[src/rtl/result_engine_if.sv]
// rtl/result_engine_if.sv - controller/consumer handshake bundle for result_engine
// master drives start/start_address; slave (the engine) drives the results.
interface result_engine_if;
   logic        start;
   logic [3:0]  start_address;
   logic [3:0]  dout;
   logic [15:0] out;
   logic        finish;

   modport master (
      output start,
      output start_address,
      input  dout,
      input  out,
      input  finish
   );

   modport slave (
      input  start,
      input  start_address,
      output dout,
      output out,
      output finish
   );
endinterface

[src/rtl/result_engine.sv]
// rtl/result_engine.sv - sequential sum-of-squares over COUNT words of a 16x4 memory
module result_engine #(
   parameter int COUNT = 4
) (
   input  logic              clk,
   input  logic              rst,
   result_engine_if.slave    bus
);

   typedef enum logic [1:0] {
      S_IDLE = 2'd0,
      S_RUN  = 2'd1,
      S_DONE = 2'd2
   } state_t;

   localparam logic [4:0] CNT_LAST = 5'(COUNT - 1);

   state_t      r_state;
   logic [3:0]  r_addr;
   logic [4:0]  r_cnt;
   logic [15:0] r_out;
   logic [3:0]  r_dout;
   logic        r_finish;

   state_t      w_state_n;
   logic [3:0]  w_addr_n;
   logic [4:0]  w_cnt_n;
   logic [15:0] w_out_n;
   logic [3:0]  w_dout_n;
   logic        w_finish_n;

   logic [3:0]  w_word;
   logic [7:0]  w_sq;
   logic [3:0]  w_mem [16];

   always_comb begin
      for (int i = 0; i < 16; i++) begin
         w_mem[i] = 4'(i);
      end
   end

   assign w_word = w_mem[r_addr];

   assign w_sq = {4'd0, w_word} * {4'd0, w_word};

   always_ff @(posedge clk) begin
      if (rst) begin
         r_state  <= S_IDLE;
         r_addr   <= 4'd0;
         r_cnt    <= 5'd0;
         r_out    <= 16'd0;
         r_dout   <= 4'd0;
         r_finish <= 1'b0;
      end else begin
         r_state  <= w_state_n;
         r_addr   <= w_addr_n;
         r_cnt    <= w_cnt_n;
         r_out    <= w_out_n;
         r_dout   <= w_dout_n;
         r_finish <= w_finish_n;
      end
   end

   always_comb begin
      w_state_n  = r_state;
      w_addr_n   = r_addr;
      w_cnt_n    = r_cnt;
      w_out_n    = r_out;
      w_dout_n   = r_dout;
      w_finish_n = r_finish;
      case (r_state)
         S_IDLE, S_DONE: begin
            if (bus.start) begin
               w_addr_n   = bus.start_address;
               w_cnt_n    = 5'd0;
               w_out_n    = 16'd0;
               w_dout_n   = 4'd0;
               w_finish_n = 1'b0;
               w_state_n  = S_RUN;
            end
         end
         S_RUN: begin
            w_out_n  = r_out + {8'd0, w_sq};
            w_dout_n = w_word;
            w_addr_n = r_addr + 4'd1;
            w_cnt_n  = r_cnt + 5'd1;
            if (r_cnt == CNT_LAST) begin
               w_finish_n = 1'b1;
               w_state_n  = S_DONE;
            end
         end
         default: w_state_n = S_IDLE;
      endcase
   end

   assign bus.dout   = r_dout;
   assign bus.out    = r_out;
   assign bus.finish = r_finish;

endmodule

[src/flat_wrapper.sv]
// flat-port wrapper written by rule: the top's interface ports become plain ports
module result_engine_flat 
#(
   parameter int COUNT = 4
)
  (clk, rst, bus_start, bus_start_address, bus_dout, bus_out, bus_finish);
  result_engine_if bus_i ();
  input  logic clk;
  input  logic rst;
  input wire logic [$bits(bus_i.start)-1:0] bus_start;
  input wire logic [$bits(bus_i.start_address)-1:0] bus_start_address;
  output wire logic [$bits(bus_i.dout)-1:0] bus_dout;
  output wire logic [$bits(bus_i.out)-1:0] bus_out;
  output wire logic [$bits(bus_i.finish)-1:0] bus_finish;
  assign bus_i.start = bus_start;
  assign bus_i.start_address = bus_start_address;
  assign bus_dout = bus_i.dout;
  assign bus_out = bus_i.out;
  assign bus_finish = bus_i.finish;
  result_engine #(.COUNT(COUNT)) u_core (.clk(clk), .rst(rst), .bus(bus_i));
endmodule
[config.mk]
export PLATFORM = asap7
export DESIGN_NAME = result_engine_flat
export DESIGN_NICKNAME = d
export VERILOG_FILES = /design/src/rtl/result_engine_if.sv /design/src/rtl/result_engine.sv /design/src/flat_wrapper.sv
export SDC_FILE = /design/constraint.sdc
export NUM_CORES = 1
export LEC_CHECK = 0
export CAP_MARGIN = 20
export CORE_ASPECT_RATIO = 1.5
export CORE_MARGIN = 1
export CORE_UTILIZATION = 31
export CORNER = TC
export CTS_BUF_LIST = BUFx4_ASAP7_75t_R BUFx8_ASAP7_75t_R
export DETAILED_ROUTE_END_ITERATION = 8
export DONT_BUFFER_PORTS = 1
export SLEW_MARGIN = 20
export SYNTH_ARGS = -nofsm -noshare
export SYNTH_HDL_FRONTEND = slang
export SYNTH_SLANG_ARGS = --single-unit
[constraint.sdc]
# times in ps, capacitances in fF
create_clock -name clk -period 850 [get_ports clk]
set_input_delay 85 -clock clk [delete_from_list [all_inputs] [get_ports clk]]
set_output_delay 85 -clock clk [all_outputs]
set_load 2 [all_outputs]
==> impl_metrics.tcl, run 1 <==
set metrics [dict create \
    setup-violations-final 0 \
    combPwrFrac 0.179 \
    drive_gt1_frac 0.2897 \
    grt_pass1_vias 2051 \
    end_kind "flop" \
    synth_most_common_cell "INVx1" \
    synth_cell_types 38 \
    drtIter0Drc 77 \
    syn_area_um2 32.51 \
    clkSlewWorstSetupHoldPaths_ps 20 \
    track_usage 0.05475 \
    numPortBuffers 0 \
    p_int_mw 0.06667 \
    coreArea_um2 103.3 \
    slew_headroom 0.4989 \
    cts.repair.resized 0 \
    final_cell_area_um2 34.02 \
    highest_layer "M5" \
    nets 262 \
    worst_path_dominant_cell_family "adder cells" \
    num_rows 46 \
    critPathArrivalTime_ps 546 \
    grt_pass1_wl_um 1032 \
    switching_share 0.3052 \
    skew_ps 3.571 \
    power-per-cell-area_nw_per_um2 2822 \
    cts_setup_buffers 0 \
    routed_wl_um 662 \
    syn2layout_area_growth_pct 4.620 \
    drv_slew 0 \
    synth_compound_area_frac 0.2695 \
    cts_buffers 5 \
    insertion_delay_ps 56 \
    ys_ff_latch 32 \
    hold_buffers 0 \
    cp_max_fo 17 \
    synth_area_per_cell_um2 0.1241 \
    cts_sinks 32 \
    async_flop_share 0 \
    place_congestion 0.5124 \
    m4_length_um 39 \
    worstMarginPinSlew_ps 160.3 \
    antenna_cells 0 \
    maxCapViolCount 0 \
    whs_ps 24.60 \
    ant_nets 0 \
    cts-root-buf "BUFx4" \
    hold_viol 0 \
    synth.net_count 272 \
    fmax_mhz 1994 \
    die_w_um 10.36 \
    critical_path.slowest_cell "DFFHQNx1" \
    rsz0062_at_grt "no" \
    ys.flop_type "DFFHQNx1" \
    start_util 0.3148 \
    yosysTopAreaCell "DFFHQNx1" \
    ys_warn_count 1 \
    vdd_drop_max_uv 566.2 \
    min_path_type "primary input to flop" \
    drtPass1Iterations 3 \
    finish.utilization 0.3293 \
    vias_per_cell 6.491 \
    crit_chain "INVx3 -> AND2x2 -> FAx1 -> INVx1 -> FAx1 -> AND2x2 -> OR3x1 -> AOI221x1 -> MAJx2 -> AND4x1 -> OA31x2" \
    vias 2233 \
    synth_seq_area_share 0.2870 \
    layout_setup_ws_ps 348.6 \
    nFillCells 502 \
    overflow 0 \
    power_switching_mw 0.02930 \
    wl_per_cell_um 1.924 \
    netlist_instances 262 \
    m2Wirelength_um 224 \
    place_area_um2 33.34 \
    pwr-share-clk 0.297 \
    post-route-period-util 0.5899 \
    synth_comb_area_leader "compound AO/OA/AOI/OAI gates" \
    h-tree-depth 2 \
    power_frac_seq 0.524 \
    leakage_nw 28.74 \
    cp.buffers_inverters 2 \
    route.m3.wl_um 364 \
    grt_max_degree 21 \
    criticalPathCategory "flop to flop" \
    place_hpwl_um 499.1 \
    ioPinCount 28 \
    synth.top_cell.area_share 0.2870 \
    synthTopCellsByArea "DFFHQNx1 29%, OR3x1 5.4%, AND2x2 5.1%" \
    place_ws_ps 348.5 \
    crit_required_ps 894 \
    dieArea_um2 150.7 \
    synthAdderAreaFrac 0.03498 \
    setup_tns_ps 0 \
    synth_xor_area_frac 0.04484 \
    min_period_ps 501.4 \
    status "finished clean" \
    cts_tree "built" \
    drcViolationCount 0 \
    cpPeakStageDelay_ps 112 \
    synth-simple-area-share 0.2547 \
    synth_commonest_cells "34 x INVx1, 32 x DFFHQNx1, 20 x OR3x1" \
    cp-start-kind "flop" \
    die_h_um 14.54 \
    clock_path_buffers 2 \
]
## layer usage
metal	track usage	up-vias
M1	-	875
M2	0.09803	1238
M3	0.1226	93
M4	0.01724	27
M5	0.02639	0
M6	0	0
M7	0	-
## sequential cells by signal (all words and copies together) (netlist names)
name,count
u_core.bus.dout,4
u_core.bus.finish,1
u_core.r_state,2
u_core.r_addr,4
u_core.bus.out,16
u_core.r_cnt,5
## worst paths after layout
kind	cells after the start	startpoint	slack [ps]	to
max	11	u_core.r_addr[2]	349	u_core.bus.out[13]
min	1	rst	25	u_core.r_cnt[3]
max reg2reg	11	u_core.r_addr[2]	349	u_core.bus.out[13]
min reg2reg	2	u_core.bus.finish	70	u_core.bus.finish
## through the flow
| stage | total power, mW | cells |
|---|---|---|
| final | 0.09600 | 344 |
| after detailed placement | 0.06927 | 337 |
| after global placement | 0.06924 | 337 |
| after floorplan | 0.06986 | 262 |
| after CTS | 0.09660 | 344 |
| after global routing | 0.09886 | 344 |
## kinds of logic (layout without fill, tap and decap cells)
logic type,after synthesis,count (layout)
flops,32,32
fa+ha+maj,7,7
buf+inv,54,44
compound gates,70,70
xor+xnor,9,9
simple gates,90,90
## power by group through the flow
| stage | Combinational [mW] | Sequential (mW) | Clock (mW) |
|---|---|---|---|
| global placement | 0.0171 | 0.0521 | 0 |
| finish | 0.0172 | 0.0503 | 0.0285 |
| global route | 0.0180 | 0.0505 | 0.0304 |
| floorplan | 0.0205 | 0.0493 | 0 |
| CTS | 0.0172 | 0.0503 | 0.0291 |
| detailed placement | 0.0172 | 0.0521 | 0 |
## placed cells by master (no fill, tap or decap), types with 2 or more instances in the layout
| cell | n |
|---|---|
| INVx1 | 34 |
| DFFHQNx1 | 32 |
| OR3x1 | 20 |
| AND2x2 | 19 |
| OA21x2 | 14 |
| NOR2x1 | 13 |
| AO21x1 | 11 |
| AOI21x1 | 10 |
| NAND2x1 | 10 |
| AND3x1 | 8 |
| OR4x1 | 7 |
| AO32x1 | 6 |
| XNOR2x2 | 6 |
| OA31x2 | 6 |
| BUFx4 | 6 |
| OAI21x1 | 5 |
| OA211x2 | 5 |
| MAJx2 | 4 |
| OR2x2 | 4 |
| OAI22x1 | 3 |
| AOI22x1 | 3 |
| OR5x1 | 3 |
| AND4x1 | 3 |
| FAx1 | 3 |
| INVx2 | 2 |
| INVx3 | 2 |
| NOR3x1 | 2 |
| AO221x1 | 2 |
| AOI211x1 | 2 |
| XOR2x2 | 2 |
## cell type report
class,instances,area [um2],share of cell area
Clock inverter,1,0.05832,0.001715
Multi-Input combinational cell,176,19.64,0.5774
Clock buffer,6,0.6124,0.01800
Sequential cell,32,9.331,0.2743
Inverter,37,1.691,0.04972
Tap cell,92,2.683,0.07887
Note: power is estimated with default switching activity, not from simulation.
==> run 2: changes to the inputs <==
Settings changed: ABC_AREA from default to 1.
Clock period 850 ps to 430 ps, I/O delays scaled along.
==> run 2 against run 1 <==
- flip-flop and latch count unchanged
- critical path type unchanged
- routed wire length increased by 1.7%
- non-clock buffer count up 6
- setup slack got worse by 320 ps
- die area grew 6.2%
- clock skew is 0.38 ps lower
- highest routed layer unchanged
- combinational power increased to 2.7 times the previous value
- largest power group unchanged
==> impl_metrics.tcl, run 2 <==
set metrics [dict create \
    status "finished clean" \
    setup-violations-final 0 \
    vias 2361 \
    antenna_cells 0 \
    drtIter0Drc 34 \
    cp_max_fo 9 \
    syn2layout_area_growth_pct 8.602 \
    place_congestion 0.5587 \
    routed_wl_um 673 \
    hold_buffers 1 \
    min_period_ps 398.5 \
    layout_commonest_cell "INVx1" \
    grt_pass1_vias 2333 \
    overflow 0 \
    ioPinCount 28 \
    start_util 0.3205 \
    layout_common_cells "52 x INVx1, 32 x DFFHQNx1, 28 x AOI21x1" \
    numPortBuffers 0 \
    insertion_delay_ps 55 \
    vias_per_cell 5.903 \
    hold_viol 0 \
    syn_area_um2 34.92 \
    coreArea_um2 109.0 \
    vdd_drop_max_uv 1199 \
    slew_headroom 0.3863 \
    leakage_nw 32.06 \
    cts_setup_buffers 0 \
    switching_share 0.3255 \
    drtPass1Iterations 4 \
    critical_path.slowest_cell "DFFHQNx1" \
    p_int_mw 0.1347 \
    synth_cell_types 31 \
    power_frac_seq 0.476 \
    whs_ps 10.72 \
    post-place-cells 391 \
    fmax_mhz 2510 \
    track_usage 0.05467 \
    pwr-share-clk 0.293 \
    clkSlewWorstSetupHoldPaths_ps 21 \
    maxCapViolCount 0 \
    crit_path_end "u_core.bus.out[12]" \
    r2r_cells 12 \
    wl_per_cell_um 1.683 \
    place_hpwl_um 538.9 \
    grt_pass1_wl_um 1099 \
    combPwrFrac 0.230 \
    final_cell_area_um2 37.92 \
    largest_register_ffs 16 \
    cts-root-buf "BUFx4" \
    cts_tree "built" \
    power-per-cell-area_nw_per_um2 5268 \
    synth_most_common_cell "INVx1" \
    worstMarginPinSlew_ps 196.4 \
    rrSetupSlack_ps 32 \
    synth_seq_area_share 0.2672 \
    cts.repair.resized 0 \
    die_h_um 15.00 \
    synth.net_count 312 \
    min_path_type "primary input to flop" \
    power_mw 0.1998 \
    synth_commonest_cells "52 x INVx1, 32 x DFFHQNx1, 28 x AOI21x1" \
    clock_path_buffers 2 \
    place_area_um2 37.11 \
    cp.buffers_inverters 2 \
    nets 315 \
    path_depth 12 \
    nFillCells 564 \
    crit_required_ps 473 \
    timing.rr.start "u_core.r_addr[1]" \
    cpPeakStageDelay_ps 67 \
    cts_sinks 32 \
    rsz0062_at_grt "no" \
    async_flop_share 0 \
    synthTopCellsByArea "DFFHQNx1 27%, AOI21x1 9.4%, OAI21x1 7.0%" \
    layout_setup_ws_ps 31.53 \
    cp-start-kind "flop" \
    crit_chain "INVx2 -> NAND2x1 -> XOR2x2 -> AND2x2 -> FAx1 -> MAJx2 -> AOI21x1 -> INVx1 -> OAI21x1 -> AND2x2 -> AOI21x1 -> NOR2x2" \
    die_w_um 10.67 \
    post-route-period-util 0.9267 \
    drcViolationCount 0 \
    worst_path_dominant_cell_family "simple AND/OR/NAND/NOR gates" \
    place_ws_ps 28.87 \
    h-tree-depth 2 \
    rr_endpoint "u_core.bus.out[12]" \
    ys_ff_latch 32 \
    netlist_instances 302 \
    dieArea_um2 160.0 \
    ant_nets 0 \
    power_switching_mw 0.06502 \
    num_rows 47 \
    startpoint "u_core.r_addr[1]" \
    yosysTopAreaCell "DFFHQNx1" \
    grt_max_degree 27 \
    fin_cells 400 \
    synth_area_per_cell_um2 0.1156 \
    finish.utilization 0.3481 \
    end_kind "flop" \
    criticalPathCategory "flop to flop" \
    setup_tns_ps 0 \
    skew_ps 3.192 \
    ys_warn_count 1 \
    critPathArrivalTime_ps 442 \
    ys.flop_type "DFFHQNx1" \
    drv_slew 0 \
    cts_buffers 5 \
    drive_gt1_frac 0.2320 \
    synth.top_cell.area_share 0.2672 \
]
## run 2: layout make-up
type                            instances  area, um2  share of cell area
Timing Repair Buffer                    6     0.5103             0.01346
Tap cell                               94      2.741             0.07228
Clock buffer                            6     0.6124             0.01615
Clock inverter                          2     0.1312            0.003460
Inverter                               59      2.726             0.07190
Multi-Input combinational cell        201      21.87              0.5767
Sequential cell                        32      9.331              0.2461
## run 2: how the worst min path moves through the flow
stage | from | endpoint | slack, ps | cells past startpoint
2_1_floorplan | u_core.bus.out[1] | u_core.bus.out[1] | 63 | 2
3_3_place_gp | rst | u_core.bus.out[2] | 39 | 1
3_5_place_dp | rst | u_core.bus.out[2] | 39 | 1
4_1_cts | rst | u_core.bus.out[7] | 10 | 2
5_1_grt | rst | u_core.bus.out[7] | 10 | 2
6_report | rst | u_core.bus.out[7] | 11 | 2
## run 2: cell families (layout without fill, tap and decap cells)
logic type               count (synthesis)  count (layout)  share of synthesized area
flip-flops                              32              32                     0.2672
AND/OR/NAND/NOR                        106             106                     0.3035
XOR/XNOR                                 5               5                    0.02296
adder cells (fa/ha/maj)                  4               4                    0.02129
AO/OA/AOI/OAI                           86              86                     0.2785
buffers and inverters                   69              73                     0.1065
## run 2: power groups by stage
stage	logic [mW]	registers, mW	clock network [mW]
2_1_floorplan	0.0430	0.0984	0
3_3_place_gp	0.0457	0.0988	0
3_5_place_dp	0.0457	0.0989	0
4_1_cts	0.0465	0.0952	0.0609
5_1_grt	0.0488	0.0953	0.0636
6_report	0.0460	0.0952	0.0586
## run 2: metal layers
| layer | up-vias | track usage | share of wire | wire (um) |
|---|---|---|---|---|
| M2 | 1288 | 0.1004 | 0.34 | 231 |
| M3 | 68 | 0.1213 | 0.53 | 360 |
| M5 | 0 | 0.02527 | 0.056 | 38 |
| M4 | 26 | 0.01672 | 0.064 | 43 |
| M1 | 979 | - | - | - |
| M6 | 0 | 0 | 0 | 0 |
| M7 | - | 0 | 0 | 0 |
==> run 3: changes to the inputs <==
Settings changed: PLACE_DENSITY from default to 0.58.
==> run 3 against run 2 <==
- first-iteration DRC count grew 91%
- largest power group unchanged
- non-clock buffer count is the same
- flip-flop and latch count is the same
- power grew 4.2%
- critical path depth is the same
- register-to-register slack gained 2 ps
==> impl_metrics.tcl, run 3 (same netlist as run 2, synthesis figures left out) <==
set metrics [dict create \
    leakage_nw 32.28 \
    place_congestion 0.5651 \
    vias 2354 \
    wl_per_cell_um 1.695 \
    final_cell_area_um2 38.05 \
    criticalPathCategory "flop to flop" \
    end_kind "flop" \
    insertion_delay_ps 56 \
    routed_wl_um 678 \
    cp_max_fo 9 \
    cts_tree "built" \
    hold_viol 0 \
    cpPeakStageDelay_ps 67 \
    place_hpwl_um 541.9 \
    critical_path.slowest_cell "DFFHQNx1" \
    vdd_drop_max_uv 1342 \
    rsz0062_at_grt "no" \
    fin_cells 400 \
    vias_per_cell 5.885 \
    highest_layer "M5" \
    place_area_um2 37.11 \
    antenna_cells 0 \
    drcViolationCount 0 \
    clock_path_buffers 2 \
    dieArea_um2 160.0 \
    slew_headroom 0.3934 \
    maxCapViolCount 0 \
    crit_chain "INVx2 -> NAND2x1 -> XOR2x2 -> AND2x2 -> FAx1 -> MAJx2 -> AOI21x1 -> INVx1 -> OAI21x1 -> AND2x2 -> AOI21x1 -> NOR2x2" \
    coreArea_um2 109.0 \
    route.m3.wl_um 362 \
    cts.repair.resized 0 \
    cts_sinks 32 \
    drv_slew 0 \
    drtIter0Drc 65 \
    grt_max_degree 27 \
    nFillCells 552 \
    overflow 0 \
    nets 315 \
    post-place-cells 391 \
    die_w_um 10.67 \
    numPortBuffers 0 \
    layout_common_cells "52 x INVx1, 32 x DFFHQNx1, 28 x AOI21x1" \
    status "finished clean" \
    post-route-period-util 0.9227 \
    start_util 0.3205 \
    grt_pass1_vias 2360 \
    cts-root-buf "BUFx4" \
    min_period_ps 396.8 \
    setup-violations-final 0 \
    critPathArrivalTime_ps 441 \
    ioPinCount 28 \
    clkSlewWorstSetupHoldPaths_ps 23 \
    grt_pass1_wl_um 1089 \
    num_rows 47 \
    crit_required_ps 474 \
    ant_nets 0 \
    syn2layout_area_growth_pct 8.977 \
    cts_buffers 5 \
    skew_ps 3.363 \
    worstMarginPinSlew_ps 194.1 \
    layout_commonest_cell "INVx1" \
    fmax_mhz 2520 \
    die_h_um 15.00 \
    setup_tns_ps 0 \
    min_path_type "primary input to flop" \
    h-tree-depth 2 \
    largest_register_ffs 16 \
    m2Wirelength_um 226 \
    whs_ps 11.82 \
    power-per-cell-area_nw_per_um2 5470 \
    cp-start-kind "flop" \
    track_usage 0.05438 \
    drtPass1Iterations 4 \
    drive_gt1_frac 0.2320 \
    m4_length_um 48 \
]
-- run 3: cell type report --
| cell class | instances | area (um2) | area share |
|---|---|---|---|
| Inverter | 59 | 2.726 | 0.07165 |
| Multi-Input combinational cell | 201 | 21.87 | 0.5747 |
| Tap cell | 94 | 2.741 | 0.07203 |
| Clock inverter | 1 | 0.08748 | 0.002299 |
| Clock buffer | 7 | 0.7873 | 0.02069 |
| Sequential cell | 32 | 9.331 | 0.2452 |
| Timing Repair Buffer | 6 | 0.5103 | 0.01341 |
-- run 3: routing by layer --
metal | GRT usage | vias to the layer above
M1 | - | 978
M2 | 0.09937 | 1257
M3 | 0.1200 | 90
M4 | 0.01698 | 29
M5 | 0.02629 | 0
M6 | 0 | 0
M7 | 0 | -
-- run 3: where the power goes --
| group | leakage, nW | total, mW | internal, mW | switching (mW) |
|---|---|---|---|---|
| logic | 24.2 | 0.0461 | 0.0160 | 0.0300 |
| clock network | 1.06 | 0.0669 | 0.0339 | 0.0329 |
| registers | 7.06 | 0.0952 | 0.0920 | 0.00313 |
-- run 3: path summary, 6_finish.rpt --
path	start	end	cells after the start	slack, ps
setup / recovery	u_core.r_addr[1]	u_core.bus.out[12]	12	33
hold reg to reg	u_core.bus.out[1]	u_core.bus.out[1]	2	66
hold / removal	rst	u_core.bus.out[7]	2	12
setup reg to reg	u_core.r_addr[1]	u_core.bus.out[12]	12	33
-- run 3: repair_timing --
action | 4_1_cts | 5_1_grt
hold buffers | 1 | 0
setup buffers | 0 | 0
hold endpoints to repair | 6 | 0
-- run 3: stage by stage --
stage	total power [mW]	util	setup WS [ps]
final	0.2082	0.3493	33.22
after global routing	0.2152	0.3493	15.96
after CTS	0.2099	0.3493	31.20
after detailed placement	0.1446	0.3406	28.75
after global placement	0.1447	0.3406	32.33
after floorplan	0.1414	-	50.61
-- run 3: worst max-delay path, delay by kind of cell, from the launching register on --
kind                       cells  cell delay [ps]
buffers and inverters          2               58
AOI/OAI and AO/OA              3               74
and+or+nand+nor                4               83
adders and majority gates      2               61
xor gates and xnor gates       1               39
DFF                            1               67
